[config.mk]
export PLATFORM = ihp-sg13g2
export DESIGN_NAME = ball_motion_flat
export DESIGN_NICKNAME = d
export VERILOG_FILES = /design/src/rtl/ball_pkg.sv /design/src/rtl/ball_motion_if.sv /design/src/rtl/ball_step.sv /design/src/rtl/ball_motion.sv /design/src/flat_wrapper.sv
export SDC_FILE = /design/constraint.sdc
export NUM_CORES = 1
export LEC_CHECK = 0
export ABC_AREA = 1
export BUFFER_PORTS_ARGS = -buffer_cell sg13g2_buf_2
export CAP_MARGIN = 30
export CORE_ASPECT_RATIO = 0.9
export CORE_MARGIN = 17
export CORE_UTILIZATION = 65
export CTS_BUF_LIST = sg13g2_buf_8
export CTS_CLUSTER_DIAMETER = 100
export DETAILED_ROUTE_END_ITERATION = 10
export PLACE_DENSITY = 0.89
export SETUP_SLACK_MARGIN = 0.15
export SLEW_MARGIN = 25
export SYNTH_ARGS = -nofsm -noshare
export SYNTH_HDL_FRONTEND = slang
export SYNTH_SLANG_ARGS = --single-unit
[constraint.sdc]
create_clock -name clk -period 5.6 [get_ports clk]
set_input_delay 1.12 -clock clk [delete_from_list [all_inputs] [get_ports clk]]
set_output_delay 1.12 -clock clk [all_outputs]
set_load 0.01 [all_outputs]
[src/rtl/ball_pkg.sv]
// Shared ball/field definitions: FSM state, field geometry and the saturating
// arithmetic helpers used by the ball integrator.
package ball_pkg;

    typedef enum logic [1:0] {
        IDLE   = 2'd0,
        FLY    = 2'd1,
        COOL   = 2'd2,
        LANDED = 2'd3
    } ball_state_e;

    localparam int X_MIN      = 20;
    localparam int X_MAX      = 620;
    localparam int Y_GROUND   = 440;
    localparam int NET_X      = 320;
    localparam int NET_HALF_W = 8;
    localparam int NET_TOP    = 300;
    localparam int SERVE_X_L  = 120;
    localparam int SERVE_X_R  = 520;
    localparam int SERVE_Y    = 100;

    localparam int POS_W  = 11;
    localparam int VEL_W  = 10;
    localparam int CALC_W = 12;
    localparam int CNT_W  = 8;

    localparam logic signed [CALC_W-1:0] POS_HI = 12'sd1023;
    localparam logic signed [CALC_W-1:0] POS_LO = -12'sd1024;

    function automatic logic signed [CALC_W-1:0] sat12(
        input logic signed [CALC_W-1:0] v,
        input logic signed [CALC_W-1:0] lim
    );
        logic signed [CALC_W-1:0] r;
        r = v;
        if (v > lim) begin
            r = lim;
        end else if (v < -lim) begin
            r = -lim;
        end
        return r;
    endfunction

    function automatic logic signed [VEL_W-1:0] sat_vel(
        input logic signed [CALC_W-1:0] v,
        input logic signed [CALC_W-1:0] lim
    );
        logic signed [CALC_W-1:0] r;
        r = sat12(v, lim);
        return r[VEL_W-1:0];
    endfunction

    function automatic logic signed [POS_W-1:0] clamp_pos(
        input logic signed [CALC_W-1:0] v
    );
        logic signed [CALC_W-1:0] r;
        r = v;
        if (v > POS_HI) begin
            r = POS_HI;
        end else if (v < POS_LO) begin
            r = POS_LO;
        end
        return r[POS_W-1:0];
    endfunction

    function automatic logic signed [CALC_W-1:0] abs12(
        input logic signed [CALC_W-1:0] v
    );
        return (v < 0) ? -v : v;
    endfunction

endpackage

[src/rtl/ball_motion_if.sv]
// Collision-to-ball handshake: a proposed velocity qualified by hit_valid.
interface ball_motion_if;
    import ball_pkg::*;

    logic signed [VEL_W-1:0] hit_v_x;
    logic signed [VEL_W-1:0] hit_v_y;
    logic                    hit_valid;

    modport master (output hit_v_x, hit_v_y, hit_valid);
    modport slave  (input  hit_v_x, hit_v_y, hit_valid);
endinterface

[src/rtl/ball_step.sv]
// One frame of ball physics: gravity, integration, then wall/ceiling/net and
// finally ground resolution. Purely combinational.
module ball_step
    import ball_pkg::*;
#(
    parameter int X_MIN      = ball_pkg::X_MIN,
    parameter int X_MAX      = ball_pkg::X_MAX,
    parameter int Y_GROUND   = ball_pkg::Y_GROUND,
    parameter int NET_X      = ball_pkg::NET_X,
    parameter int NET_HALF_W = ball_pkg::NET_HALF_W,
    parameter int NET_TOP    = ball_pkg::NET_TOP,
    parameter int GRAVITY    = 2,
    parameter int V_SHIFT    = 3,
    parameter int V_MAX      = 200
) (
    input  logic signed [POS_W-1:0] pos_x,
    input  logic signed [POS_W-1:0] pos_y,
    input  logic signed [VEL_W-1:0] v_x,
    input  logic signed [VEL_W-1:0] v_y,
    output logic signed [POS_W-1:0] new_x,
    output logic signed [POS_W-1:0] new_y,
    output logic signed [VEL_W-1:0] new_v_x,
    output logic signed [VEL_W-1:0] new_v_y,
    output logic                    landed,
    output logic                    side
);

    localparam logic signed [CALC_W-1:0] G12     = 12'(GRAVITY);
    localparam logic signed [CALC_W-1:0] VMAX12  = 12'(V_MAX);
    localparam logic signed [CALC_W-1:0] XMIN12  = 12'(X_MIN);
    localparam logic signed [CALC_W-1:0] XMAX12  = 12'(X_MAX);
    localparam logic signed [CALC_W-1:0] YGND12  = 12'(Y_GROUND);
    localparam logic signed [CALC_W-1:0] NETX12  = 12'(NET_X);
    localparam logic signed [CALC_W-1:0] NETL12  = 12'(NET_X - NET_HALF_W);
    localparam logic signed [CALC_W-1:0] NETR12  = 12'(NET_X + NET_HALF_W);
    localparam logic signed [CALC_W-1:0] NETT12  = 12'(NET_TOP);

    logic signed [CALC_W-1:0] x0, y0, vx0, vy0, vy_g;
    logic signed [CALC_W-1:0] x1, y1, vx1, vy1;

    always_comb begin
        x0   = {pos_x[POS_W-1], pos_x};
        y0   = {pos_y[POS_W-1], pos_y};
        vx0  = {{2{v_x[VEL_W-1]}}, v_x};
        vy0  = {{2{v_y[VEL_W-1]}}, v_y};
        vy_g = sat12(vy0 + G12, VMAX12);

        // >>> on a signed operand floors, so small negative speeds still move
        vx1 = vx0;
        vy1 = vy_g;
        x1  = x0 + (vx0 >>> V_SHIFT);
        y1  = y0 + (vy_g >>> V_SHIFT);
        landed = 1'b0;

        if (x1 < XMIN12) begin
            x1  = XMIN12;
            vx1 = abs12(vx1);
        end else if (x1 > XMAX12) begin
            x1  = XMAX12;
            vx1 = -abs12(vx1);
        end

        if (y1 < 0) begin
            y1  = '0;
            vy1 = abs12(vy1);
        end

        // Net pushes the ball back to whichever side it came from
        if (y1 >= NETT12 && x1 >= NETL12 && x1 <= NETR12) begin
            if (x0 < NETX12) begin
                x1  = NETL12 - 12'sd1;
                vx1 = -abs12(vx1);
            end else begin
                x1  = NETR12 + 12'sd1;
                vx1 = abs12(vx1);
            end
        end

        if (y1 >= YGND12) begin
            y1     = YGND12;
            vx1    = '0;
            vy1    = '0;
            landed = 1'b1;
        end

        side    = (x1 >= NETX12);
        new_x   = clamp_pos(x1);
        new_y   = clamp_pos(y1);
        new_v_x = sat_vel(vx1, VMAX12);
        new_v_y = sat_vel(vy1, VMAX12);
    end

endmodule

[src/rtl/ball_motion.sv]
// Ball state owner: rally FSM, hit cooldown / landing hold counter and the
// registered position and velocity fed to collision and rendering.
module ball_motion
    import ball_pkg::*;
#(
    parameter int X_MIN      = ball_pkg::X_MIN,
    parameter int X_MAX      = ball_pkg::X_MAX,
    parameter int Y_GROUND   = ball_pkg::Y_GROUND,
    parameter int NET_X      = ball_pkg::NET_X,
    parameter int NET_HALF_W = ball_pkg::NET_HALF_W,
    parameter int NET_TOP    = ball_pkg::NET_TOP,
    parameter int GRAVITY    = 2,
    parameter int V_SHIFT    = 3,
    parameter int V_MAX      = 200,
    parameter int COOLDOWN   = 8,
    parameter int LAND_HOLD  = 60,
    parameter int SERVE_X_L  = ball_pkg::SERVE_X_L,
    parameter int SERVE_X_R  = ball_pkg::SERVE_X_R,
    parameter int SERVE_Y    = ball_pkg::SERVE_Y
) (
    input  logic                    clk,
    input  logic                    rst_n,
    input  logic                    tick,
    input  logic                    serve,
    input  logic                    serve_side,
    ball_motion_if.slave            hit,
    output logic signed [POS_W-1:0] ball_pos_x,
    output logic signed [POS_W-1:0] ball_pos_y,
    output logic signed [VEL_W-1:0] ball_v_x,
    output logic signed [VEL_W-1:0] ball_v_y,
    output logic                    in_play,
    output logic                    land_pulse,
    output logic                    land_side
);

    localparam logic signed [POS_W-1:0]  SXL    = 11'(SERVE_X_L);
    localparam logic signed [POS_W-1:0]  SXR    = 11'(SERVE_X_R);
    localparam logic signed [POS_W-1:0]  SY     = 11'(SERVE_Y);
    localparam logic signed [CALC_W-1:0] VMAX12 = 12'(V_MAX);
    localparam logic [CNT_W-1:0]         COOL_LD = CNT_W'(COOLDOWN);
    localparam logic [CNT_W-1:0]         HOLD_LD = CNT_W'(LAND_HOLD);

    ball_state_e state_q, state_d;
    logic signed [POS_W-1:0] pos_x_q, pos_x_d, pos_y_q, pos_y_d;
    logic signed [VEL_W-1:0] v_x_q, v_x_d, v_y_q, v_y_d;
    logic [CNT_W-1:0]        cnt_q, cnt_d;
    logic in_play_q, in_play_d, land_pulse_q, land_pulse_d, land_side_q, land_side_d;

    logic signed [POS_W-1:0] step_x, step_y;
    logic signed [VEL_W-1:0] step_vx, step_vy;
    logic                    step_landed, step_side, do_step;
    logic signed [CALC_W-1:0] hit_vx12, hit_vy12;

    ball_step #(
        .X_MIN(X_MIN), .X_MAX(X_MAX), .Y_GROUND(Y_GROUND), .NET_X(NET_X),
        .NET_HALF_W(NET_HALF_W), .NET_TOP(NET_TOP), .GRAVITY(GRAVITY),
        .V_SHIFT(V_SHIFT), .V_MAX(V_MAX)
    ) u_step (
        .pos_x(pos_x_q), .pos_y(pos_y_q), .v_x(v_x_q), .v_y(v_y_q),
        .new_x(step_x), .new_y(step_y), .new_v_x(step_vx), .new_v_y(step_vy),
        .landed(step_landed), .side(step_side)
    );

    always_comb begin
        state_d      = state_q;
        pos_x_d      = pos_x_q;
        pos_y_d      = pos_y_q;
        v_x_d        = v_x_q;
        v_y_d        = v_y_q;
        cnt_d        = cnt_q;
        land_side_d  = land_side_q;
        land_pulse_d = 1'b0;
        hit_vx12     = {{2{hit.hit_v_x[VEL_W-1]}}, hit.hit_v_x};
        hit_vy12     = {{2{hit.hit_v_y[VEL_W-1]}}, hit.hit_v_y};
        // A hit in FLY pre-empts the tick of the same cycle
        do_step      = tick && ((state_q == FLY && !hit.hit_valid) || state_q == COOL);

        case (state_q)
            IDLE: begin
                if (serve) begin
                    state_d = FLY;
                    pos_x_d = serve_side ? SXR : SXL;
                    pos_y_d = SY;
                    v_x_d   = '0;
                    v_y_d   = '0;
                end
            end
            FLY: begin
                if (hit.hit_valid) begin
                    state_d = COOL;
                    v_x_d   = sat_vel(hit_vx12, VMAX12);
                    v_y_d   = sat_vel(hit_vy12, VMAX12);
                    cnt_d   = COOL_LD;
                end
            end
            COOL: begin
                if (tick) begin
                    if (cnt_q <= 1) begin
                        state_d = FLY;
                        cnt_d   = '0;
                    end else begin
                        cnt_d = cnt_q - 1'b1;
                    end
                end
            end
            LANDED: begin
                if (tick) begin
                    if (cnt_q <= 1) begin
                        state_d = IDLE;
                        cnt_d   = '0;
                    end else begin
                        cnt_d = cnt_q - 1'b1;
                    end
                end
            end
            default: state_d = IDLE;
        endcase

        if (do_step) begin
            pos_x_d = step_x;
            pos_y_d = step_y;
            v_x_d   = step_vx;
            v_y_d   = step_vy;
            if (step_landed) begin
                state_d      = LANDED;
                cnt_d        = HOLD_LD;
                land_pulse_d = 1'b1;
                land_side_d  = step_side;
            end
        end

        in_play_d = (state_d == FLY) || (state_d == COOL);
    end

    always_ff @(posedge clk or negedge rst_n) begin
        if (!rst_n) begin
            state_q      <= IDLE;
            pos_x_q      <= SXL;
            pos_y_q      <= SY;
            v_x_q        <= '0;
            v_y_q        <= '0;
            cnt_q        <= '0;
            in_play_q    <= 1'b0;
            land_pulse_q <= 1'b0;
            land_side_q  <= 1'b0;
        end else begin
            state_q      <= state_d;
            pos_x_q      <= pos_x_d;
            pos_y_q      <= pos_y_d;
            v_x_q        <= v_x_d;
            v_y_q        <= v_y_d;
            cnt_q        <= cnt_d;
            in_play_q    <= in_play_d;
            land_pulse_q <= land_pulse_d;
            land_side_q  <= land_side_d;
        end
    end

    assign ball_pos_x = pos_x_q;
    assign ball_pos_y = pos_y_q;
    assign ball_v_x   = v_x_q;
    assign ball_v_y   = v_y_q;
    assign in_play    = in_play_q;
    assign land_pulse = land_pulse_q;
    assign land_side  = land_side_q;

endmodule

[src/flat_wrapper.sv]
// flat-port wrapper written by rule: the top's interface ports become plain ports
module ball_motion_flat import ball_pkg::*;
#(
    parameter int X_MIN      = ball_pkg::X_MIN,
    parameter int X_MAX      = ball_pkg::X_MAX,
    parameter int Y_GROUND   = ball_pkg::Y_GROUND,
    parameter int NET_X      = ball_pkg::NET_X,
    parameter int NET_HALF_W = ball_pkg::NET_HALF_W,
    parameter int NET_TOP    = ball_pkg::NET_TOP,
    parameter int GRAVITY    = 2,
    parameter int V_SHIFT    = 3,
    parameter int V_MAX      = 200,
    parameter int COOLDOWN   = 8,
    parameter int LAND_HOLD  = 60,
    parameter int SERVE_X_L  = ball_pkg::SERVE_X_L,
    parameter int SERVE_X_R  = ball_pkg::SERVE_X_R,
    parameter int SERVE_Y    = ball_pkg::SERVE_Y
)
  (clk, rst_n, tick, serve, serve_side, ball_pos_x, ball_pos_y, ball_v_x, ball_v_y, in_play, land_pulse, land_side, hit_hit_v_x, hit_hit_v_y, hit_hit_valid);
  ball_motion_if hit_i ();
  input  logic clk;
  input  logic rst_n;
  input  logic tick;
  input  logic serve;
  input  logic serve_side;
  output logic signed [POS_W-1:0] ball_pos_x;
  output logic signed [POS_W-1:0] ball_pos_y;
  output logic signed [VEL_W-1:0] ball_v_x;
  output logic signed [VEL_W-1:0] ball_v_y;
  output logic in_play;
  output logic land_pulse;
  output logic land_side;
  input wire logic [$bits(hit_i.hit_v_x)-1:0] hit_hit_v_x;
  input wire logic [$bits(hit_i.hit_v_y)-1:0] hit_hit_v_y;
  input wire logic [$bits(hit_i.hit_valid)-1:0] hit_hit_valid;
  assign hit_i.hit_v_x = hit_hit_v_x;
  assign hit_i.hit_v_y = hit_hit_v_y;
  assign hit_i.hit_valid = hit_hit_valid;
  ball_motion #(.X_MIN(X_MIN), .X_MAX(X_MAX), .Y_GROUND(Y_GROUND), .NET_X(NET_X), .NET_HALF_W(NET_HALF_W), .NET_TOP(NET_TOP), .GRAVITY(GRAVITY), .V_SHIFT(V_SHIFT), .V_MAX(V_MAX), .COOLDOWN(COOLDOWN), .LAND_HOLD(LAND_HOLD), .SERVE_X_L(SERVE_X_L), .SERVE_X_R(SERVE_X_R), .SERVE_Y(SERVE_Y)) u_core (.clk(clk), .rst_n(rst_n), .tick(tick), .serve(serve), .serve_side(serve_side), .hit(hit_i), .ball_pos_x(ball_pos_x), .ball_pos_y(ball_pos_y), .ball_v_x(ball_v_x), .ball_v_y(ball_v_y), .in_play(in_play), .land_pulse(land_pulse), .land_side(land_side));
endmodule
==> impl_metrics.env <==
export IMPL_outcome="completed"
export IMPL_fin_hold_ws_ns=0.285
export IMPL_syn_inst=759
export IMPL_die_w_microns=154
export IMPL_post_route_drc_count=0
export IMPL_netlist_cell_type_count=34
export IMPL_finish_utilization_pct=73.2
export IMPL_clockBufferDepth=2
export IMPL_cpPeakStageDelay_ns=0.25
export IMPL_path_clk_slew_ns=0.03
export IMPL_crit_required_ns=5.67
export IMPL_die_y_microns=142
export IMPL_cp_end_kind="flop"
export IMPL_cp_max_fo=8
export IMPL_overflow=0
export IMPL_hold_class="flop to flop"
export IMPL_drive_gt1_share_pct=15.5
export IMPL_gp_congestion=0.548
export IMPL_vias_per_cell=6.22
export IMPL_crit_arrival_ns=3.84
export IMPL_drv_fanout=0
export IMPL_max_cap_violations=0
export IMPL_final_max_slew_viol_count=0
export IMPL_netlist_area_sq_mm=0.00849
export IMPL_crit_slowest_cell="dfrbpq_1"
export IMPL_grt_max_degree=9
export IMPL_syn_to_final_growth_pct=9.49
export IMPL_synth_top_area_share_pct=28.9
export IMPL_fin_area_sq_mm=0.00929
export IMPL_place_area_sq_mm=0.00905
export IMPL_grt_pass1_vias=4955
export IMPL_n_tap_cell=0
export IMPL_ios=71
export IMPL_drt_iter0_markers=434
export IMPL_dr_pass1_iters=5
export IMPL_io_buffers=67
export IMPL_period_share_pct=67.4
export IMPL_cts_setup_buffers=0
export IMPL_htreeDepth=3
export IMPL_cts_buffers=9
export IMPL_start_kind="flop"
export IMPL_start_util_pct=66.8
export IMPL_dieArea_sq_mm=0.0220
export IMPL_setup_tns_ns=0
export IMPL_yosysTopAreaCell="dfrbpq_1"
export IMPL_coreArea_sq_mm=0.0127
export IMPL_avgSynthCellArea_sq_um=11.2
export IMPL_insertion_delay_ns=0.18
export IMPL_antenna_found_initial=0
export IMPL_finalHoldViolCount=0
export IMPL_placementRows=28
export IMPL_insertedDiodeCount=0
export IMPL_grt_usage_pct=11.9
export IMPL_cp_common_cell="nand2_2"
export IMPL_clockRootBuffer="buf_8"
export IMPL_setup_viol=0
export IMPL_nets=868
export IMPL_cts_hold_buf=0
export IMPL_seq_area_frac_synth_pct=28.9
export IMPL_clkSinkCount=50
export IMPL_tightest_slew_ns=0.402
export IMPL_synth_area_leaders="dfrbpq_1 (29%), nand2_1 (13%), nor2_1 (7.6%)"
export IMPL_finClkSkew_ns=0.00517
export IMPL_wirelength_microns=18900
export IMPL_ctsResizeCount=0
export IMPL_slew_headroom_pct=83.9
export IMPL_fmax_mhz=265
export IMPL_critPathKind="flop to flop"
export IMPL_min_period_ns=3.77
export IMPL_postRouteAntennaNets=0
export IMPL_yosys_register_bits=50
export IMPL_rrSetupSlack_ns=1.83
export IMPL_grt_pass1_wl_microns=30600
export IMPL_wl_per_cell_microns=22.3
export IMPL_vias=5264
export IMPL_cts_tree="built"
export IMPL_synth_warnings=1
export IMPL_rsz0062_at_grt="no"
export IMPL_dp_hpwl_microns=15400
-- critical path, delay by kind of cell (launching register included) --
family          cells  cell delay [ns]
flops               1             0.25
buf+inv             5             0.66
simple gates       30             2.44
compound gates      3             0.29
-- stage by stage --
step | std cells | worst slack (ns)
finish | 846 | 1.83
detailed placement | 831 | 1.96
floorplan | 761 | 2.73
global route | 846 | 1.47
CTS | 846 | 1.92
global placement | 831 | 2.15
-- final cells by class --
class,instances,area (sq um)
multi-input combinational,569,5140
fill,645,3410
sequential,50,2450
timing repair buffer,93,797
inverter,116,642
clock buffer,9,212
clock inverter,6,32.7
tie,3,21.8
-- logic make-up after synthesis --
family / after synthesis / synth area share (%)
XOR/XNOR: 39 / 6.67
other: 1 / 0.0855
flip-flops: 50 / 28.9
buffers and inverters: 139 / 10.5
AND/OR/NAND/NOR: 390 / 38.1
AO/OA/AOI/OAI: 140 / 15.8
-- cell usage in the layout, fill, tap and decap left out, drive strengths merged, types with 7 or more instances in the layout --
cell type    n
dfrbpq      50
a21oi       65
xor2        17
xnor2       22
nand2b       9
nand2      185
o21ai       52
nand3       53
a22oi       19
nor2        97
inv        122
buf        102
nand4        9
nor2b       22
nor3         7
-- path summary, 6_finish.rpt --
kind | cells after the start | from | end
worst max register to register | 38 | u_core.ball_v_y[1]$_DFFE_PN0P_ | u_core.ball_v_x[3]$_DFFE_PN0P_
worst min register to register | 2 | u_core.cnt_q[7]$_DFF_PN0_ | u_core.cnt_q[7]$_DFF_PN0_
min in group asynchronous | 1 | rst_n | u_core.cnt_q[7]$_DFF_PN0_
worst max-delay path | 38 | u_core.ball_v_y[1]$_DFFE_PN0P_ | u_core.ball_v_x[3]$_DFFE_PN0P_
worst min-delay path | 2 | u_core.cnt_q[7]$_DFF_PN0_ | u_core.cnt_q[7]$_DFF_PN0_
max in group asynchronous | 4 | rst_n | u_core.ball_v_y[7]$_DFFE_PN0P_
-- layer usage --
layer	routed length, microns	global-route usage (%)	part of all wire, %	vias up
Metal1	-	-	-	2624
Metal2	9220	30.5	49	2341
Metal3	8150	18.4	43	295
Metal4	1480	0.149	7.8	4
Metal5	24	0	0.13	-
-- Yosys cell counts, drive strengths merged --
master	count
and2	1
nor3	7
a22oi	19
nand2	185
nand2b	9
tielo	1
dlygate4sd2	1
inv	116
nor2b	22
nand4	9
xnor2	22
nand3b	2
nor4	3
a221oi	2
and3	1
buf	22
or2	1
a21o	2
nand3	53
o21ai	52
nor2	97
dfrbpq	50
xor2	17
a21oi	65
-- state kept, by name, summed over array words and instances (netlist names) --
name               cells
u_core.ball_pos_x     10
u_core.ball_pos_y      9
u_core.ball_v_x        9
u_core.ball_v_y        9
u_core.cnt_q           8
u_core.state_q         2
u_core.in_play         1
u_core.land_pulse      1
u_core.land_side       1
Power is not shown: default switching activity piles up to over one toggle a cycle in this logic, so the estimate is an artifact.
